This design was run with modified .lib files in place of the original ASAP7 PDK's. Gate delays, capacitances and power were changed (see the excerpt below), so these are not the results of the original ASAP7. The PDK's .lef, .gds and wire RC files are unchanged.

--- config.mk ---
export PLATFORM = asap7
export DESIGN_NAME = multi_cycle_ctrl
export DESIGN_NICKNAME = d
export VERILOG_FILES = /design/src/rtl/multi_cycle_ctrl.sv
export SDC_FILE = /design/constraint.sdc
export NUM_CORES = 1
export LEC_CHECK = 0
export BUFFER_PORTS_ARGS = -buffer_cell BUFx2_ASAP7_75t_R
export CAP_MARGIN = 5
export CORE_ASPECT_RATIO = 1.25
export CORE_UTILIZATION = 45
export CORNER = TC
export CTS_CLUSTER_SIZE = 24
export DETAILED_ROUTE_END_ITERATION = 8
export GPL_ROUTABILITY_DRIVEN = 0
export GPL_TIMING_DRIVEN = 0
export PLACE_DENSITY = 0.81
export RECOVER_POWER = 25
export SLEW_MARGIN = 20
export SYNTH_ARGS = -nofsm -noshare
export SYNTH_HDL_FRONTEND = slang
export SYNTH_SLANG_ARGS = --single-unit
export TC_NLDM_LIB_FILES = /design/modified/asap7sc7p5t_AO_RVT_TT_nldm_211120.lib /design/modified/asap7sc7p5t_INVBUF_RVT_TT_nldm_220122.lib /design/modified/asap7sc7p5t_OA_RVT_TT_nldm_211120.lib /design/modified/asap7sc7p5t_SIMPLE_RVT_TT_nldm_211120.lib /design/modified/asap7sc7p5t_SEQ_RVT_TT_nldm_220123.lib
--- constraint.sdc ---
# times in ps, capacitances in fF
create_clock -name CLK -period 340 [get_ports CLK]
set_input_delay 17 -clock CLK [delete_from_list [all_inputs] [get_ports CLK]]
set_output_delay 17 -clock CLK [all_outputs]
set_load 10 [all_outputs]
--- src/rtl/multi_cycle_ctrl.sv ---
// rtl/multi_cycle_ctrl.sv - multi-cycle CPU control unit (IF/ID/EXE/MEM/WB sequencer)
//
// Purpose: sequences each instruction through the multi-cycle states and
// decodes state + opcode into datapath write enables and mux selects.
// Outputs are combinational from state, op and zero; while Reset is low
// every output is forced to 0.
//
// Optional feature macro: CTRL_INSTR_CNT_EN
//   defined   -> instr_count counts cycles where PCWre=1 (wraps, cleared by Reset)
//   undefined -> instr_count is tied to 0, no counter flops
//
// Ports:
//   CLK         in   system clock, posedge
//   Reset       in   asynchronous active-low reset
//   op[5:0]     in   opcode from instruction register
//   zero        in   ALU result == 0
//   sign        in   ALU result[31] (not needed by this decode)
//   PCWre       out  PC write enable
//   IRWre       out  instruction register load enable
//   InsMemRW    out  instruction memory read
//   RegWre      out  register file write enable
//   ALUSrcA     out  0: rs, 1: zero-extended Sa
//   ALUSrcB     out  0: rt, 1: extended immediate
//   ExtSel      out  0: zero-extend, 1: sign-extend
//   RegDst[1:0] out  00: $31, 01: rt, 10: rd
//   WrRegDSrc   out  0: PC+4, 1: DB bus
//   DBDataSrc   out  0: ALU result, 1: data memory
//   mRD         out  data memory read
//   mWR         out  data memory write
//   PCSrc[1:0]  out  00: PC+4, 01: branch, 10: jr, 11: jump target
//   ALUOp[2:0]  out  ALU operation
//   state[2:0]  out  current state code
//   instr_count out  retired-instruction counter

module multi_cycle_ctrl (
  input  logic        CLK,
  input  logic        Reset,
  input  logic [5:0]  op,
  input  logic        zero,
  input  logic        sign,
  output logic        PCWre,
  output logic        IRWre,
  output logic        InsMemRW,
  output logic        RegWre,
  output logic        ALUSrcA,
  output logic        ALUSrcB,
  output logic        ExtSel,
  output logic [1:0]  RegDst,
  output logic        WrRegDSrc,
  output logic        DBDataSrc,
  output logic        mRD,
  output logic        mWR,
  output logic [1:0]  PCSrc,
  output logic [2:0]  ALUOp,
  output logic [2:0]  state,
  output logic [31:0] instr_count
);

  typedef enum logic [2:0] {
    S_IF     = 3'b000,
    S_ID     = 3'b001,
    S_EXE_LS = 3'b010,
    S_MEM    = 3'b011,
    S_WB_LD  = 3'b100,
    S_EXE_BR = 3'b101,
    S_EXE_AL = 3'b110,
    S_WB_AL  = 3'b111
  } state_t;

  localparam logic [5:0] OP_ADD   = 6'b000000;
  localparam logic [5:0] OP_SUB   = 6'b000001;
  localparam logic [5:0] OP_ADDIU = 6'b000010;
  localparam logic [5:0] OP_AND   = 6'b010000;
  localparam logic [5:0] OP_ANDI  = 6'b010001;
  localparam logic [5:0] OP_ORI   = 6'b010010;
  localparam logic [5:0] OP_SLT   = 6'b100110;
  localparam logic [5:0] OP_SLL   = 6'b011000;
  localparam logic [5:0] OP_SW    = 6'b110000;
  localparam logic [5:0] OP_LW    = 6'b110001;
  localparam logic [5:0] OP_BEQ   = 6'b110100;
  localparam logic [5:0] OP_BNE   = 6'b110101;
  localparam logic [5:0] OP_J     = 6'b111000;
  localparam logic [5:0] OP_JR    = 6'b111001;
  localparam logic [5:0] OP_JAL   = 6'b111010;
  localparam logic [5:0] OP_HALT  = 6'b111111;

  state_t cur;

  // The ALU sign flag is not consumed by this control decode.
  logic unused_sign;
  assign unused_sign = sign;

  logic is_add, is_sub, is_addiu, is_and, is_andi, is_ori, is_slt, is_sll;
  logic is_sw, is_lw, is_beq, is_bne, is_j, is_jr, is_jal, is_halt;
  logic is_rtype, is_alu, is_nop;

  assign is_add   = (op == OP_ADD);
  assign is_sub   = (op == OP_SUB);
  assign is_addiu = (op == OP_ADDIU);
  assign is_and   = (op == OP_AND);
  assign is_andi  = (op == OP_ANDI);
  assign is_ori   = (op == OP_ORI);
  assign is_slt   = (op == OP_SLT);
  assign is_sll   = (op == OP_SLL);
  assign is_sw    = (op == OP_SW);
  assign is_lw    = (op == OP_LW);
  assign is_beq   = (op == OP_BEQ);
  assign is_bne   = (op == OP_BNE);
  assign is_j     = (op == OP_J);
  assign is_jr    = (op == OP_JR);
  assign is_jal   = (op == OP_JAL);
  assign is_halt  = (op == OP_HALT);

  assign is_rtype = is_add | is_sub | is_and | is_slt | is_sll;
  assign is_alu   = is_rtype | is_addiu | is_andi | is_ori;
  // Anything not recognised retires as a 2-cycle NOP.
  assign is_nop   = ~(is_alu | is_sw | is_lw | is_beq | is_bne |
                      is_j | is_jr | is_jal | is_halt);

  always_ff @(posedge CLK or negedge Reset) begin
    if (!Reset) begin
      cur <= S_IF;
    end else begin
      unique case (cur)
        S_IF: cur <= S_ID;
        S_ID: begin
          if (is_beq | is_bne)    cur <= S_EXE_BR;
          else if (is_lw | is_sw) cur <= S_EXE_LS;
          else if (is_alu)        cur <= S_EXE_AL;
          else                    cur <= S_IF;   // j/jr/jal/halt/NOP
        end
        S_EXE_LS: cur <= S_MEM;
        S_MEM:    cur <= is_lw ? S_WB_LD : S_IF;
        S_WB_LD:  cur <= S_IF;
        S_EXE_BR: cur <= S_IF;
        S_EXE_AL: cur <= S_WB_AL;
        S_WB_AL:  cur <= S_IF;
        default:  cur <= S_IF;
      endcase
    end
  end

  always_comb begin
    PCWre     = 1'b0;
    IRWre     = 1'b0;
    InsMemRW  = 1'b0;
    RegWre    = 1'b0;
    ALUSrcA   = 1'b0;
    ALUSrcB   = 1'b0;
    ExtSel    = 1'b0;
    RegDst    = 2'b00;
    WrRegDSrc = 1'b0;
    DBDataSrc = 1'b0;
    mRD       = 1'b0;
    mWR       = 1'b0;
    PCSrc     = 2'b00;
    ALUOp     = 3'b000;
    state     = 3'b000;
    // Gating on Reset makes an abort drop every enable in the same cycle,
    // without waiting for the asynchronous state clear to propagate.
    if (Reset) begin
      state    = cur;
      InsMemRW = 1'b1;
      IRWre    = (cur == S_IF);

      // PCWre marks the last cycle of each instruction; halt never retires.
      PCWre = ((cur == S_ID) & (is_j | is_jr | is_jal | is_nop)) |
              (cur == S_EXE_BR) |
              ((cur == S_MEM) & is_sw) |
              (cur == S_WB_LD) |
              (cur == S_WB_AL);

      RegWre = (cur == S_WB_AL) | (cur == S_WB_LD) | ((cur == S_ID) & is_jal);

      mRD = ((cur == S_MEM) & is_lw) | (cur == S_WB_LD);
      mWR = (cur == S_MEM) & is_sw;

      WrRegDSrc = ~is_jal;
      DBDataSrc = is_lw;
      ALUSrcA   = is_sll;
      ALUSrcB   = is_addiu | is_andi | is_ori | is_lw | is_sw;
      ExtSel    = ~(is_andi | is_ori);

      if (is_rtype)
        RegDst = 2'b10;
      else if (is_addiu | is_andi | is_ori | is_lw)
        RegDst = 2'b01;
      else
        RegDst = 2'b00;

      if ((is_beq & zero) | (is_bne & ~zero))
        PCSrc = 2'b01;
      else if (is_jr)
        PCSrc = 2'b10;
      else if (is_j | is_jal)
        PCSrc = 2'b11;
      else
        PCSrc = 2'b00;

      if (is_beq | is_bne | is_sub)
        ALUOp = 3'b001;
      else if (is_slt)
        ALUOp = 3'b101;
      else if (is_sll)
        ALUOp = 3'b010;
      else if (is_ori)
        ALUOp = 3'b011;
      else if (is_and | is_andi)
        ALUOp = 3'b100;
      else
        ALUOp = 3'b000;
    end
  end

`ifdef CTRL_INSTR_CNT_EN
  always_ff @(posedge CLK or negedge Reset) begin
    if (!Reset)
      instr_count <= 32'd0;
    else if (PCWre)
      instr_count <= instr_count + 32'd1;
  end
`else
  assign instr_count = 32'd0;
`endif

endmodule
--- asap7_excerpts/config.mk ---
# From asap7/config.mk (excerpt)
# A value set with ?= is a default, which the design's own settings replace.
export DONT_USE_CELLS          = *x1p*_ASAP7* *xp*_ASAP7*
export DONT_USE_CELLS          += SDF* ICG*
export IO_PLACER_H             ?= M4
export IO_PLACER_V             ?= M5
export PLACE_DENSITY ?= 0.60
export MIN_ROUTING_LAYER       ?= M2
export MIN_CLK_ROUTING_LAYER   ?= M4
export MAX_ROUTING_LAYER       ?= M7
--- asap7_excerpts/tech.lef ---
# From asap7/lef/asap7_tech_1x_201209.lef (excerpt)
LAYER M1
  TYPE ROUTING ;
  DIRECTION VERTICAL ;
  PITCH 0.036 ;
  WIDTH 0.018 ;
END M1
LAYER M2
  TYPE ROUTING ;
  DIRECTION HORIZONTAL ;
  WIDTH 0.018 ;
  PITCH 0.045 0.036 ;
END M2
LAYER M3
  TYPE ROUTING ;
  DIRECTION VERTICAL ;
  PITCH 0.036 ;
  WIDTH 0.018 ;
END M3
LAYER M4
  TYPE ROUTING ;
  DIRECTION HORIZONTAL ;
  PITCH 0.048 ;
  WIDTH 0.024 ;
END M4
LAYER M5
  TYPE ROUTING ;
  DIRECTION VERTICAL ;
  PITCH 0.048 ;
  WIDTH 0.024 ;
END M5
LAYER M6
  TYPE ROUTING ;
  DIRECTION HORIZONTAL ;
  PITCH 0.064 ;
  WIDTH 0.032 ;
END M6
LAYER M7
  TYPE ROUTING ;
  DIRECTION VERTICAL ;
  PITCH 0.064 ;
  WIDTH 0.032 ;
  TYPE ROUTING ;
  DIRECTION VERTICAL ;
END M7
# From asap7/lef/asap7sc7p5t_28_R_1x_220121a.lef (excerpt)
SITE asap7sc7p5t
  CLASS CORE ;
  SIZE 0.054 BY 0.270 ;
END asap7sc7p5t
--- asap7_excerpts/setRC.tcl ---
# From asap7/setRC.tcl (excerpt)
# kohm/um and fF/um, for estimates until the routed wires are extracted.
set_layer_rc -layer M2 -resistance 4.62311E-02 -capacitance 1.84542E-01
set_layer_rc -layer M3 -resistance 3.63251E-02 -capacitance 1.53955E-01
set_layer_rc -layer M4 -resistance 2.03083E-02 -capacitance 1.89434E-01
set_layer_rc -layer M5 -resistance 1.93005E-02 -capacitance 1.71593E-01
set_layer_rc -layer M6 -resistance 1.18619E-02 -capacitance 1.76146E-01
set_layer_rc -layer M7 -resistance 1.25311E-02 -capacitance 1.47030E-01
set_wire_rc -signal -resistance 3.23151E-02 -capacitance 1.73323E-01
set_wire_rc -clock -resistance 5.13971E-02 -capacitance 1.44549E-01
--- asap7_excerpts/modified/cells.lib ---
/* modified .lib: these are not the original PDK's values */
/* An excerpt, not the whole library; the values are the modified ones that the flow read. It holds,
   for a selection of cell families, the type with the most total area after synthesis of run 1. It
   also covers part of the worst setup path after layout of run 1. Some of that path's arcs have
   their delay table, with only the index points near the path's slews and loads. The other tables
   are samples, cut to their first index points. Units and nominal conditions, the same in each
   file, are given once. Other cells, attributes and tables are omitted. */
/* /design/modified/asap7sc7p5t_AO_RVT_TT_nldm_211120.lib (modified) */
library (asap7sc7p5t_AO_RVT_TT_nldm_211120) {
  delay_model : table_lookup;
  capacitive_load_unit (1,ff);
  leakage_power_unit : "1pW";
  time_unit : "1ps";
  voltage_unit : "1V";
  input_threshold_pct_fall : 50;
  input_threshold_pct_rise : 50;
  nom_voltage : 0.7;
  output_threshold_pct_fall : 50;
  output_threshold_pct_rise : 50;
  slew_lower_threshold_pct_fall : 10;
  slew_lower_threshold_pct_rise : 10;
  slew_upper_threshold_pct_fall : 90;
  slew_upper_threshold_pct_rise : 90;
  lu_table_template (delay_template_7x7_x1) {
    variable_1 : input_net_transition;
    variable_2 : total_output_net_capacitance;
  }
  cell (AO21x1_ASAP7_75t_R) {
    area : 0.08748;
    leakage_power () {
      value : 54.5999;
    }
    pin (Y) {
      direction : output;
      function : "(A1 * A2) + (B)";
      timing () {
        related_pin : "A1";
        timing_sense : positive_unate;
        timing_type : combinational;
        cell_rise (delay_template_7x7_x1) {
          index_1 ("5, 10, 20");
          index_2 ("0.72, 1.44, 2.88");
          values ( \
            "16.1554, 19.3262, 25.0881", \
            "17.2288, 20.3982, 26.1547", \
            "19.2007, 22.3734, 28.1416" \
          );
        }
      }
    }
    pin (A1) {
      direction : input;
      capacitance : 0.750634;
    }
    pin (A2) {
      direction : input;
      capacitance : 0.769527;
    }
    pin (B) {
      direction : input;
      capacitance : 0.770495;
    }
  }
}
/* /design/modified/asap7sc7p5t_INVBUF_RVT_TT_nldm_220122.lib (modified) */
library (asap7sc7p5t_INVBUF_RVT_TT_nldm_211120) {
  lu_table_template (delay_template_7x7_x1) {
    variable_1 : input_net_transition;
    variable_2 : total_output_net_capacitance;
  }
  power_lut_template (power_template_7x7_x1) {
    variable_1 : input_transition_time;
    variable_2 : total_output_net_capacitance;
  }
  cell (BUFx2_ASAP7_75t_R) {
    area : 0.0729;
    leakage_power () {
      value : 75.0343;
    }
    pin (Y) {
      direction : output;
      function : "A";
      internal_power () {
        related_pin : "A";
        rise_power (power_template_7x7_x1) {
          index_1 ("5, 10");
          index_2 ("1.44, 2.88, 5.76");
          values ( \
            "0.177269, 0.185746, 0.193401", \
            "0.173551, 0.181324, 0.189993" \
          );
        }
      }
    }
    pin (A) {
      direction : input;
      capacitance : 0.678534;
    }
  }
  cell (BUFx6f_ASAP7_75t_R) {
    area : 0.1458;
    pin (Y) {
      direction : output;
      function : "A";
      timing () {
        related_pin : "A";
        timing_sense : positive_unate;
        timing_type : combinational;
        cell_fall (delay_template_7x7_x1) {
          index_1 ("10, 20");
          index_2 ("5.76, 11.52");
          values ( \
            "24.5215, 29.1554", \
            "28.879, 33.5134" \
          );
        }
      }
    }
    pin (A) {
      direction : input;
      capacitance : 1.52764;
    }
  }
  cell (INVx1_ASAP7_75t_R) {
    area : 0.04374;
    leakage_power () {
      value : 25.5794;
    }
    pin (Y) {
      direction : output;
      function : "!A";
      timing () {
        related_pin : "A";
        timing_sense : negative_unate;
        timing_type : combinational;
        cell_rise (delay_template_7x7_x1) {
          index_1 ("5, 10");
          index_2 ("0.72, 1.44");
          values ( \
            "9.32465, 13.2857", \
            "11.7441, 15.6815" \
          );
        }
      }
    }
    pin (A) {
      direction : input;
      capacitance : 0.706718;
    }
  }
}
/* /design/modified/asap7sc7p5t_OA_RVT_TT_nldm_211120.lib (modified) */
library (asap7sc7p5t_OA_RVT_TT_nldm_211120) {
  lu_table_template (delay_template_7x7_x1) {
    variable_1 : input_net_transition;
    variable_2 : total_output_net_capacitance;
  }
  cell (OA21x2_ASAP7_75t_R) {
    area : 0.10206;
    leakage_power () {
      value : 87.1328;
    }
    pin (Y) {
      direction : output;
      function : "(A1 * B) + (A2 * B)";
      timing () {
        related_pin : "A2";
        timing_sense : positive_unate;
        timing_type : combinational;
        cell_fall (delay_template_7x7_x1) {
          index_1 ("10, 20");
          index_2 ("1.44, 2.88");
          values ( \
            "42.1895, 48.0099", \
            "47.4825, 53.3007" \
          );
        }
      }
    }
    pin (A1) {
      direction : input;
      capacitance : 0.704449;
    }
    pin (A2) {
      direction : input;
      capacitance : 0.742812;
    }
    pin (B) {
      direction : input;
      capacitance : 0.727271;
    }
  }
}
/* /design/modified/asap7sc7p5t_SIMPLE_RVT_TT_nldm_211120.lib (modified) */
library (asap7sc7p5t_SIMPLE_RVT_TT_nldm_211120) {
  lu_table_template (delay_template_7x7_x1) {
    variable_1 : input_net_transition;
    variable_2 : total_output_net_capacitance;
  }
  power_lut_template (power_template_7x7_x1) {
    variable_1 : input_transition_time;
    variable_2 : total_output_net_capacitance;
  }
  cell (AND2x2_ASAP7_75t_R) {
    area : 0.08748;
    leakage_power () {
      value : 67.4037;
    }
    pin (Y) {
      direction : output;
      function : "(A * B)";
      timing () {
        related_pin : "A";
        timing_sense : positive_unate;
        timing_type : combinational;
        cell_fall (delay_template_7x7_x1) {
          index_1 ("10, 20, 40, 80, 160");
          index_2 ("1.44, 2.88, 5.76");
          values ( \
            "32.3702, 37.181, 44.9908", \
            "37.8752, 42.5119, 50.3747", \
            "47.7697, 52.5399, 60.48", \
            "62.5943, 67.7165, 76.0468", \
            "83.4765, 89.1458, 97.9854" \
          );
        }
      }
      internal_power () {
        related_pin : "B";
        rise_power (power_template_7x7_x1) {
          index_1 ("5, 10, 20");
          index_2 ("1.44, 2.88, 5.76");
          values ( \
            "0.253891, 0.265385, 0.277154", \
            "0.248987, 0.260355, 0.272394", \
            "0.240153, 0.246751, 0.25725" \
          );
        }
      }
    }
    pin (A) {
      direction : input;
      capacitance : 0.657323;
    }
    pin (B) {
      direction : input;
      capacitance : 0.715798;
    }
  }
  cell (NAND2x1_ASAP7_75t_R) {
    area : 0.08748;
    leakage_power () {
      value : 41.9683;
    }
    pin (Y) {
      direction : output;
      function : "(!A) + (!B)";
      timing () {
        related_pin : "A";
        timing_sense : negative_unate;
        timing_type : combinational;
        cell_rise (delay_template_7x7_x1) {
          index_1 ("5, 10, 20");
          index_2 ("0.72, 1.44, 2.88");
          values ( \
            "9.75447, 12.5408, 17.9754", \
            "11.3669, 14.2448, 19.6612", \
            "14.8057, 17.6292, 23.1128" \
          );
        }
      }
    }
    pin (A) {
      direction : input;
      capacitance : 1.48527;
    }
    pin (B) {
      direction : input;
      capacitance : 1.4855;
    }
  }
  cell (NOR2x1_ASAP7_75t_R) {
    area : 0.08748;
    leakage_power () {
      value : 29.5426;
    }
    pin (Y) {
      direction : output;
      function : "(!A * !B)";
      timing () {
        related_pin : "B";
        timing_sense : negative_unate;
        timing_type : combinational;
        cell_fall (delay_template_7x7_x1) {
          index_1 ("40, 80");
          index_2 ("1.44, 2.88");
          values ( \
            "30.9276, 41.4028", \
            "41.0176, 55.465" \
          );
        }
      }
    }
    pin (A) {
      direction : input;
      capacitance : 1.05143;
    }
    pin (B) {
      direction : input;
      capacitance : 1.06804;
    }
  }
  cell (OR4x1_ASAP7_75t_R) {
    area : 0.10206;
    leakage_power () {
      value : 56.8492;
    }
    pin (Y) {
      direction : output;
      function : "(A) + (B) + (C) + (D)";
      timing () {
        related_pin : "A";
        timing_sense : positive_unate;
        timing_type : combinational;
        cell_rise (delay_template_7x7_x1) {
          index_1 ("5, 10, 20");
          index_2 ("0.72, 1.44");
          values ( \
            "17.5454, 21.5309", \
            "19.7488, 23.7154", \
            "23.5382, 27.5071" \
          );
        }
      }
    }
    pin (A) {
      direction : input;
      capacitance : 0.733295;
    }
    pin (B) {
      direction : input;
      capacitance : 0.678782;
    }
    pin (C) {
      direction : input;
      capacitance : 0.673766;
    }
    pin (D) {
      direction : input;
      capacitance : 0.697695;
    }
  }
  cell (TIEHIx1_ASAP7_75t_R) {
    area : 0.04374;
    leakage_power () {
      value : 0.5261;
    }
    pin (H) {
      direction : output;
      function : "1";
    }
  }
  cell (XOR2x2_ASAP7_75t_R) {
    area : 0.16038;
    leakage_power () {
      value : 165.114;
    }
    pin (Y) {
      direction : output;
      function : "(A * !B) + (!A * B)";
      timing () {
        related_pin : "A";
        timing_sense : positive_unate;
        timing_type : combinational;
        when : "!B";
        cell_rise (delay_template_7x7_x1) {
          index_1 ("5, 10");
          index_2 ("1.44, 2.88, 5.76");
          values ( \
            "24.4132, 28.5535, 35.6494", \
            "25.6916, 29.8292, 36.9249" \
          );
        }
      }
    }
    pin (A) {
      direction : input;
      capacitance : 1.04975;
    }
    pin (B) {
      direction : input;
      capacitance : 1.10812;
    }
  }
}
/* /design/modified/asap7sc7p5t_SEQ_RVT_TT_nldm_220123.lib (modified) */
library (asap7sc7p5t_SEQ_RVT_TT_nldm_220123) {
  lu_table_template (delay_template_7x7) {
    variable_1 : input_net_transition;
    variable_2 : total_output_net_capacitance;
  }
  power_lut_template (passive_power_template_7x1) {
    variable_1 : input_transition_time;
  }
  cell (DFFASRHQNx1_ASAP7_75t_R) {
    area : 0.37908;
    leakage_power () {
      value : 135.621;
    }
    pin (QN) {
      direction : output;
      function : "IQN";
      timing () {
        related_pin : "CLK";
        timing_sense : non_unate;
        timing_type : rising_edge;
        cell_rise (delay_template_7x7) {
          index_1 ("10, 20, 40");
          index_2 ("2.88, 5.76");
          values ( \
            "78.0746, 94.5809", \
            "82.0099, 98.5105", \
            "88.5316, 105.037" \
          );
        }
      }
    }
    pin (CLK) {
      direction : input;
      capacitance : 0.564737;
      internal_power () {
        when : "(!D * !RESETN * !SETN * !QN)";
        rise_power (passive_power_template_7x1) {
          index_1 ("5, 10, 20");
          values ( \
            "0.349788, 0.345981, 0.339589" \
          );
        }
      }
    }
    pin (D) {
      direction : input;
      capacitance : 0.685248;
    }
    pin (RESETN) {
      direction : input;
      capacitance : 0.902544;
    }
    pin (SETN) {
      direction : input;
      capacitance : 1.31693;
    }
    ff (IQN,IQNN) {
      clear : "!SETN";
      clocked_on : "CLK";
      next_state : "!D";
      preset : "!RESETN";
    }
  }
}
# results with the modified .lib
# Word-level counts from Yosys, hierarchy flattened
# Index checks and enable logic that the tools add are counted.
# classes
eq_ne,22
n_mux,30
bitwise_logic,46
n_reduce_logical,3
# op_table
cell,count
$eq 6x6->1 const B,9
$or 1x1->1,36
$mux 3,11
$eq 6x5->1 const B,4
$pmux 3 s6,1
$eq 3x3->1 const B,4
$mux 1,12
$mux 2,6
$and 1x1->1,6
$eq 3x2->1 const B,2
$eq 6x1->1 const B,1
$eq 6x2->1 const B,1
$logic_not 6->1,1
$not 1->1,4
$eq 3x1->1 const B,1
$logic_not 3->1,1
$reduce_or 3->1,1
# word_totals
ff_bits,3
inputBits,10
out_inout_bits,53
wordCells,102

# Logic depth before layout (Yosys ltp)
# Gate-level depths: netlist of run 1.
# logic_depth
ltp_word,24
mapped_depth,6
depth_no_buf,5

# Worst setup path before layout of run 1
# No wires, ideal clock.
# synth_timing
path_type,flip-flop to output port
startpoint,register cur[0]
endpoint,output port PCWre
t_arrival_ps,317.7
slack_ps,5.3
stages_incl_launch_ff,6
path_cell_list,DFFASRHQNx1 -> INVx1 -> AND2x2 -> AO21x1 -> AO22x1 -> OA21x2
# synth_between
elab_chain_cells,7
elab_cells_between_ends,12
cone_classes,eq/ne: 5; mux: 1; bitwise: 6
# synth_rtl
element,line_no,source
start: declaration,87,state_t cur;
start signal: assignment,133,S_MEM: cur <= is_lw ? S_WB_LD : S_IF;
$eq 3x1->1,167,PCWre = ((cur == S_ID) & (is_j | is_jr | is_jal | is_nop)) |
$and 1x1->1,167,
$or 1x1->1,167,
$or 1x1->1,168,(cur == S_EXE_BR) |
$or 1x1->1,169,((cur == S_MEM) & is_sw) |
$or 1x1->1 (*),170,(cur == S_WB_LD) |
$mux 1 (*),161,if (Reset) begin
end: declaration,41,"output logic PCWre,"
# Every way passes the cells marked *; elsewhere a longest branch is shown, timed or not.

# Worst setup path after layout of run 1
# layout_timing
startpoint,register cur[0]
endpoint,output port mRD
# layout_between
elab_chain_cells,4
elab_cells_between_ends,5
cone_classes,eq/ne: 2; mux: 1; bitwise: 2
# layout_rtl
element,line_no,source
$eq 3x2->1,175,mRD = ((cur == S_MEM) & is_lw) | (cur == S_WB_LD);
$and 1x1->1,175,
$or 1x1->1 (*),175,
$mux 1 (*),161,
end: declaration,51,"output logic mRD,"
# Marks and branches as above.

# The excerpt's cells in the synthesized netlist of run 1
# synth_cell_usage
cell_type,count,total_area_um2
BUFx2,35,2.552
AND2x2,13,1.137
DFFASRHQNx1,3,1.137
OA21x2,11,1.123
AO21x1,7,0.612
NOR2x1,6,0.525
INVx1,11,0.481
NAND2x1,4,0.350
OR4x1,3,0.306
XOR2x2,1,0.160
BUFx6f,1,0.146
TIEHIx1,1,0.044
other types (18),46,4.782
all cells,142,13.355

# Worst setup path after layout of run 1, arc by arc
# Loads are pin plus wire capacitance. Wire resistance can move a delay away from a plain table lookup.
# layout_path_start
path_type,flip-flop to output port
launch_clock_arrival_ps,45.3
# layout_arcs
cell_type,pins,edge_in_out,wire_delay_in_ps,in_slew_ps,load_cap_fF,cell_delay_ps,out_arrival_ps
DFFASRHQNx1,CLK->QN,rise->rise,0.0,13.1,4.50,88.2,133.5
NOR2x1,B->Y,rise->fall,0.7,64.6,1.69,39.3,173.5
AND2x2,A->Y,fall->fall,0.2,42.3,1.48,48.7,222.4
AND2x2,A->Y,fall->fall,0.1,16.3,1.67,36.5,259.0
OA21x2,A2->Y,fall->fall,0.1,16.1,1.57,45.9,305.0
BUFx6f,A->Y,fall->fall,0.1,19.8,10.14,31.8,336.9
# layout_capture
t_arrival_ps,337.8
required_time_ps,323.0
slack_ps,-14.8

# results with the modified .lib
==> qor.csv, run 1 <==
metric;value;unit
outcome;complete, but fails checks;
failed_checks;negative setup slack;
yosys_register_bits;3;
critical_path.reg2reg.endpoint;cur[2];
multi_input_comb_area;8.398;um^2
via_count_of_the_first_global_routing_pass;1323;
r2r_cells;6;
post_synth_inst_count;142;
overall_die_area;55.59;um^2
tightest_slew;77.71;ps
stdcell_area;19.54;um^2
cellInternalPower;99.40;uW
largest_reg_flops;3;
final.hold.worst_slack;23.72;ps
layout_top_registers;cur x3;
floorplan.io_pins;63;
combinationalPowerShare;78.6;%
nFillCells;187;
route.detailed.wl_per_inst;1.362;um
ys_top_cells_by_area;BUFx2 19%, AND2x2 8.5%, DFFASRHQNx1 8.5%;
dieWidth;6.872;um
powerDensity;10700;nW/um^2
layout.cells.most_common_list;65 x BUFx2, 32 x TIELOx1, 13 x AND2x2;
nNetsFinal;227;
synthesis.yosys.warnings;1;
static-leakage-power;0.009781;uW
via_count_of_the_routed_design;1423;
total_switching_power;109.7;uW
postSynthAreaPerCell;0.09405;um^2
clockRootBuffer;BUFx2;
kind_of_end_point_of_the_critical_path;output pin;
grt-ovfl-total;0;
buffer_ports.inserted;28;
area_taken_by_flip_flops_and_latches;1.137;um^2
tns;-31.60;ps
achievable-frequency;2818;MHz
final.setup.worst_slack;-14.83;ps
globalRouteTotalUtil;7.458;%
place_area;18.12;um^2
worst_setup_hold_path_clk_slew;16;ps
rsz_0062_raised_after_global_routing;yes;
timing.hold.worst.class;primary input to asynchronous set/reset pin;
power;209.1;uW
path_class;flop to output pin;
timing.clock.skew;2.925;ps
largest-register;cur;
drtAntennaViolNets;0;
timing.rr.start;cur[0];
report.final.hold_viol_count;0;
regToRegSetupSlack;44;ps
detailed_place_hpwl;283.2;um
slew_viol_final;0;
cp-start-kind;flop;
netlist.area_leader.share;19.10;%
area_growth_syn_to_layout;46.29;%
die_h;8.090;um
grt_start_max_net_pins;11;
final.min_clock_period;354.8;ps
synth_seq_area_share;8.515;%
syn-cell-area;13.36;um^2
floorplan.initialDensity;46.78;%
timing.critical_path.arrival;338;ps
cts_sinks;3;
clk-insertion-delay-late;46;ps
antenna-diode-count;0;
sequentialPowerShare;12.2;%
dr.pass1.iters;4;
net_switching_share_of_the_total_power;52.46;%
layout_commonest_cell;BUFx2;
drt_wl_total;354;um
placement_rows;22;
grt_first_pass_wirelength;554;um
vdd_ir_drop_max;0.006018;V
detailed_route_vias_per_instance;5.473;
drc;0;
crit_fanout;4;
timing.max_slew.rel_slack;75.72;%
maxCapViolations;0;
power_share_of_the_clock_group;9.2;%
cts.htree.levels;1;
clock_path_buffers;2;
timing.final.crit_share;104.4;%
tritoncts;done;
layout-drive-gt1-share;53.70;%
netlist.top_cell.by_area;BUFx2;
floorplan.core_area;28.55;um^2
drtIter0Drc;7;
crit_required;323;ps
yosys.cell_types.count;30;
report.final.setup_viol;4;
numCtsBuffers;3;
-- worst max-delay path, stage by stage, from the launching register on --
cell and delay (ps):
DFFASRHQNx1 88, NOR2x1 39, AND2x2 49, AND2x2 37, OA21x2 46, BUFx6f 32
-- routing by layer --
layer / vias up / routed length, um / global-route usage, %
M1: 575 / - / -
M2: 682 / 117 / 14.76
M3: 135 / 174 / 15.61
M4: 31 / 40 / 2.697
M5: 0 / 21 / 3.048
M6: 0 / 0 / 0
M7: - / 0 / 0
-- worst max-delay path by stage --
| stage | startpoint | to | slack (ps) | cells after the start |
|---|---|---|---|---|
| global placement | cur[0] | PCWre | -26 | 6 |
| detailed placement | cur[0] | PCWre | -32 | 6 |
| floorplan | cur[0] | PCWre | 5 | 5 |
| global route | cur[0] | mRD | -21 | 5 |
| finish | cur[0] | mRD | -15 | 5 |
| CTS | cur[0] | mRD | -19 | 5 |
-- Yosys cell counts, drive strengths merged --
cell type and count:
AND2 14, AND3 10, AND4 8, AND5 4
AO21 7, AO22 2, AO221 1, AO32 3
AOI21 1, AOI211 1, BUF 41, DFFASRHQN 3
INV 13, NAND2 4, NOR2 6, OA21 11
OA211 2, OA22 1, OR3 3, OR4 3
OR5 1, TIEHI 1, TIELO 1, XOR2 1
-- per-stage QoR --
| stage | utilization [%] | instances | setup WS (ps) |
|---|---|---|---|
| floorplan | - | 175 | 5.330 |
| global placement | 63.48 | 247 | -26.29 |
| detailed placement | 63.48 | 247 | -32.18 |
| CTS | 67.62 | 258 | -18.67 |
| global route | 68.44 | 260 | -21.27 |
| finish | 68.44 | 260 | -14.83 |
-- area by class of cell --
class / instances / share of cell area, %
timing repair buffer: 37 / 15.52
tie: 35 / 7.836
inverter: 13 / 3.284
multi-input combinational: 83 / 42.99
sequential: 3 / 5.821
tap: 44 / 6.567
buffer: 41 / 16.49
clock buffer: 4 / 1.493
-- kinds of logic (layout without fill, tap and decap cells) --
group	after synthesis	count (layout)	share of synthesized area, %
flops	3	3	8.515
xor+xnor	1	1	1.201
other cells	2	35	0.6550
buf+inv	54	95	28.38
simple gates	53	53	37.55
compound gates	29	29	23.69
-- power groups by stage --
| stage | logic [uW] | registers (uW) | clock network [uW] |
|---|---|---|---|
| floorplan | 121 | 26.0 | 0 |
| global placement | 136 | 26.6 | 0 |
| detailed placement | 137 | 26.8 | 0 |
| CTS | 158 | 26.0 | 18.8 |
| global route | 168 | 25.8 | 19.7 |
| finish | 164 | 25.5 | 19.2 |
-- timing repair --
action                     CTS  global route
hold endpoints to repair     3             0
pin swaps                    3             0
setup buffers                5             2
setup endpoints to repair    4             5
resized for setup           12             1
gates cloned                 0             0
hold buffers                 2             0
Note: power is estimated with default switching activity, not from simulation.
==> inputs of run 2 (changes only) <==
--- a/config.mk
+++ b/config.mk
@@ -5,7 +5,7 @@
 export SDC_FILE = /design/constraint.sdc
 export NUM_CORES = 1
 export LEC_CHECK = 0
-export BUFFER_PORTS_ARGS = -buffer_cell BUFx2_ASAP7_75t_R
+export BUFFER_PORTS_ARGS = -buffer_cell BUFx4_ASAP7_75t_R
 export CAP_MARGIN = 5
 export CORE_ASPECT_RATIO = 1.25
 export CORE_UTILIZATION = 45
# results with the modified .lib
==> run 2 against run 1 <==
The run still ends with negative setup slack unresolved. Worst hold slack lost 0.75 ps. Clock skew grew 0.10 ps. Critical path type unchanged. Flip-flop and latch count is the same. Count of clock-buffer cells in the layout is the same. Register-to-register slack lost 11 ps. Critical path depth is the same. Largest power group unchanged.
==> qor.csv, run 2 (synthesized netlist as in run 1, its figures left out) <==
metric;value;unit
outcome;complete, but fails checks;
kind_of_end_point_of_the_critical_path;output pin;
largest_reg_flops;3;
placement_rows;22;
layout_top_registers;cur x3;
timing.clock.skew;3.026;ps
cp_cell_sequence;NOR2x1 -> AND2x2 -> AND2x2 -> OA21x2 -> BUFx6f;
drtIter0Drc;9;
floorplan.core_area;28.55;um^2
tritoncts;done;
overall_die_area;55.59;um^2
power_share_of_the_clock_group;9.1;%
regToRegSetupSlack;33;ps
detailed_route_vias_per_instance;5.332;
area_taken_by_flip_flops_and_latches;1.137;um^2
multi_input_comb_area;8.340;um^2
tns;-59.93;ps
vdd_ir_drop_max;0.006040;V
dr.pass1.iters;3;
timing.critical_path.arrival;349;ps
clock_path_buffers;2;
cp-start-kind;flop;
timing.max_slew.rel_slack;76.11;%
die_h;8.090;um
wl_m3;173;um
cts_sinks;3;
report.final.hold_viol_count;0;
via_count_of_the_first_global_routing_pass;1391;
timing.final.crit_share;107.5;%
timing.critical_path.mode_cell;AND2x2;
clk-insertion-delay-late;46;ps
rsz_0062_raised_after_global_routing;yes;
drc;0;
sequentialPowerShare;12.5;%
total_switching_power;109.5;uW
timing.critical_path.slowest_stage_cell;DFFASRHQNx1;
dieWidth;6.872;um
final_cell_count_no_fill;259;
maxCapViolations;0;
cpPeakStageDelay;96;ps
buffer_ports.inserted;28;
layout.cells.most_common_list;43 x BUFx2, 32 x TIELOx1, 21 x BUFx4;
static-leakage-power;0.01072;uW
grt_first_pass_wirelength;595;um
nNetsFinal;226;
grt_start_max_net_pins;11;
floorplan.initialDensity;46.78;%
layout_commonest_cell;BUFx2;
m4_length;38;um
m2_wirelength;120;um
slew_viol_final;0;
report.final.setup_viol;5;
layout-drive-gt1-share;53.02;%
timing.rr.start;cur[0];
tightest_slew;76.45;ps
power;210.4;uW
failed_checks;negative setup slack;
net_switching_share_of_the_total_power;52.03;%
r2r_cells;6;
drt_wl_total;353;um
worst_setup_hold_path_clk_slew;16;ps
drtAntennaViolNets;0;
crit_required;323;ps
floorplan.io_pins;63;
clockRootBuffer;BUFx2;
area_growth_syn_to_layout;50.55;%
largest-register;cur;
place_inst;247;
route.detailed.wl_per_inst;1.363;um
timing.hold.worst.class;primary input to asynchronous set/reset pin;
via_count_of_the_routed_design;1381;
numCtsBuffers;3;
cts.htree.levels;1;
final.min_clock_period;365.7;ps
detailed_place_hpwl;283.6;um
path_class;flop to output pin;
globalRouteTotalUtil;7.904;%
nFillCells;192;
powerDensity;10460;nW/um^2
achievable-frequency;2735;MHz
detailedPlace.worstSlack;-30.92;ps
combinationalPowerShare;78.4;%
cellInternalPower;100.9;uW
crit_fanout;5;
grt-ovfl-total;0;
antenna-diode-count;0;
final.setup.worst_slack;-25.66;ps
critical_path.reg2reg.endpoint;cur[2];
==> run 2: power by group through the flow <==
stage	clock network (uW)	registers [uW]	logic (uW)
after global routing	19.9	26.5	169
after floorplan	0	26.0	121
final	19.1	26.4	165
after detailed placement	0	26.9	142
after global placement	0	26.6	141
after CTS	19.0	26.1	164
==> run 2: area by class of cell <==
type / count / area share [%]
Timing Repair Buffer: 36 / 18.20
Multi-Input combinational cell: 83 / 41.48
Tap cell: 44 / 6.381
Buffer: 41 / 16.03
Tie cell: 35 / 7.614
Clock buffer: 4 / 1.450
Inverter: 13 / 3.191
Sequential cell: 3 / 5.656
==> run 2: timing repair <==
item                                    in CTS  in global routing
pin swaps                                    3                  0
hold buffers                                 2                  0
endpoints found under the hold margin        3                  0
setup buffers                                6                  0
endpoints found under the setup margin       4                  6
gates resized for setup                     11                  1
==> run 2: through the flow <==
| step | util, % | hold WS, ps | instance area [um^2] |
|---|---|---|---|
| 6_report | 70.43 | 22.97 | 20.11 |
| 5_1_grt | 70.43 | 22.42 | 20.11 |
| 4_1_cts | 70.58 | 22.77 | 20.15 |
| 3_5_place_dp | 66.34 | 22.29 | 18.94 |
| 3_3_place_gp | 66.34 | 21.95 | 18.94 |
| 2_1_floorplan | - | -7.760 | 14.80 |
==> run 2: how the worst max path moves through the flow <==
stage / startpoint / endpoint / slack [ps] / depth (start not counted)
global placement: cur[0] / PCWre / -27 / 6
global route: cur[0] / mRD / -33 / 5
detailed placement: cur[0] / PCWre / -31 / 6
floorplan: cur[0] / PCWre / 5 / 5
finish: cur[0] / mRD / -26 / 5
CTS: cur[0] / mRD / -19 / 5
==> run 2: per-layer routing <==
metal  track usage [%]  share of wire (%)
M2               14.24                 34
M3               17.33                 49
M4               3.936                 11
M5               2.677                5.7
M6                   0                  0
M7                   0                  0
==> run 2: worst max-delay path: cells and delay by family, from the launching register on <==
| family | cells | cell delay (ps) |
|---|---|---|
| AND/OR/NAND/NOR | 3 | 128 |
| flip-flops | 1 | 96 |
| AO/OA/AOI/OAI | 1 | 46 |
| buffers and inverters | 1 | 32 |
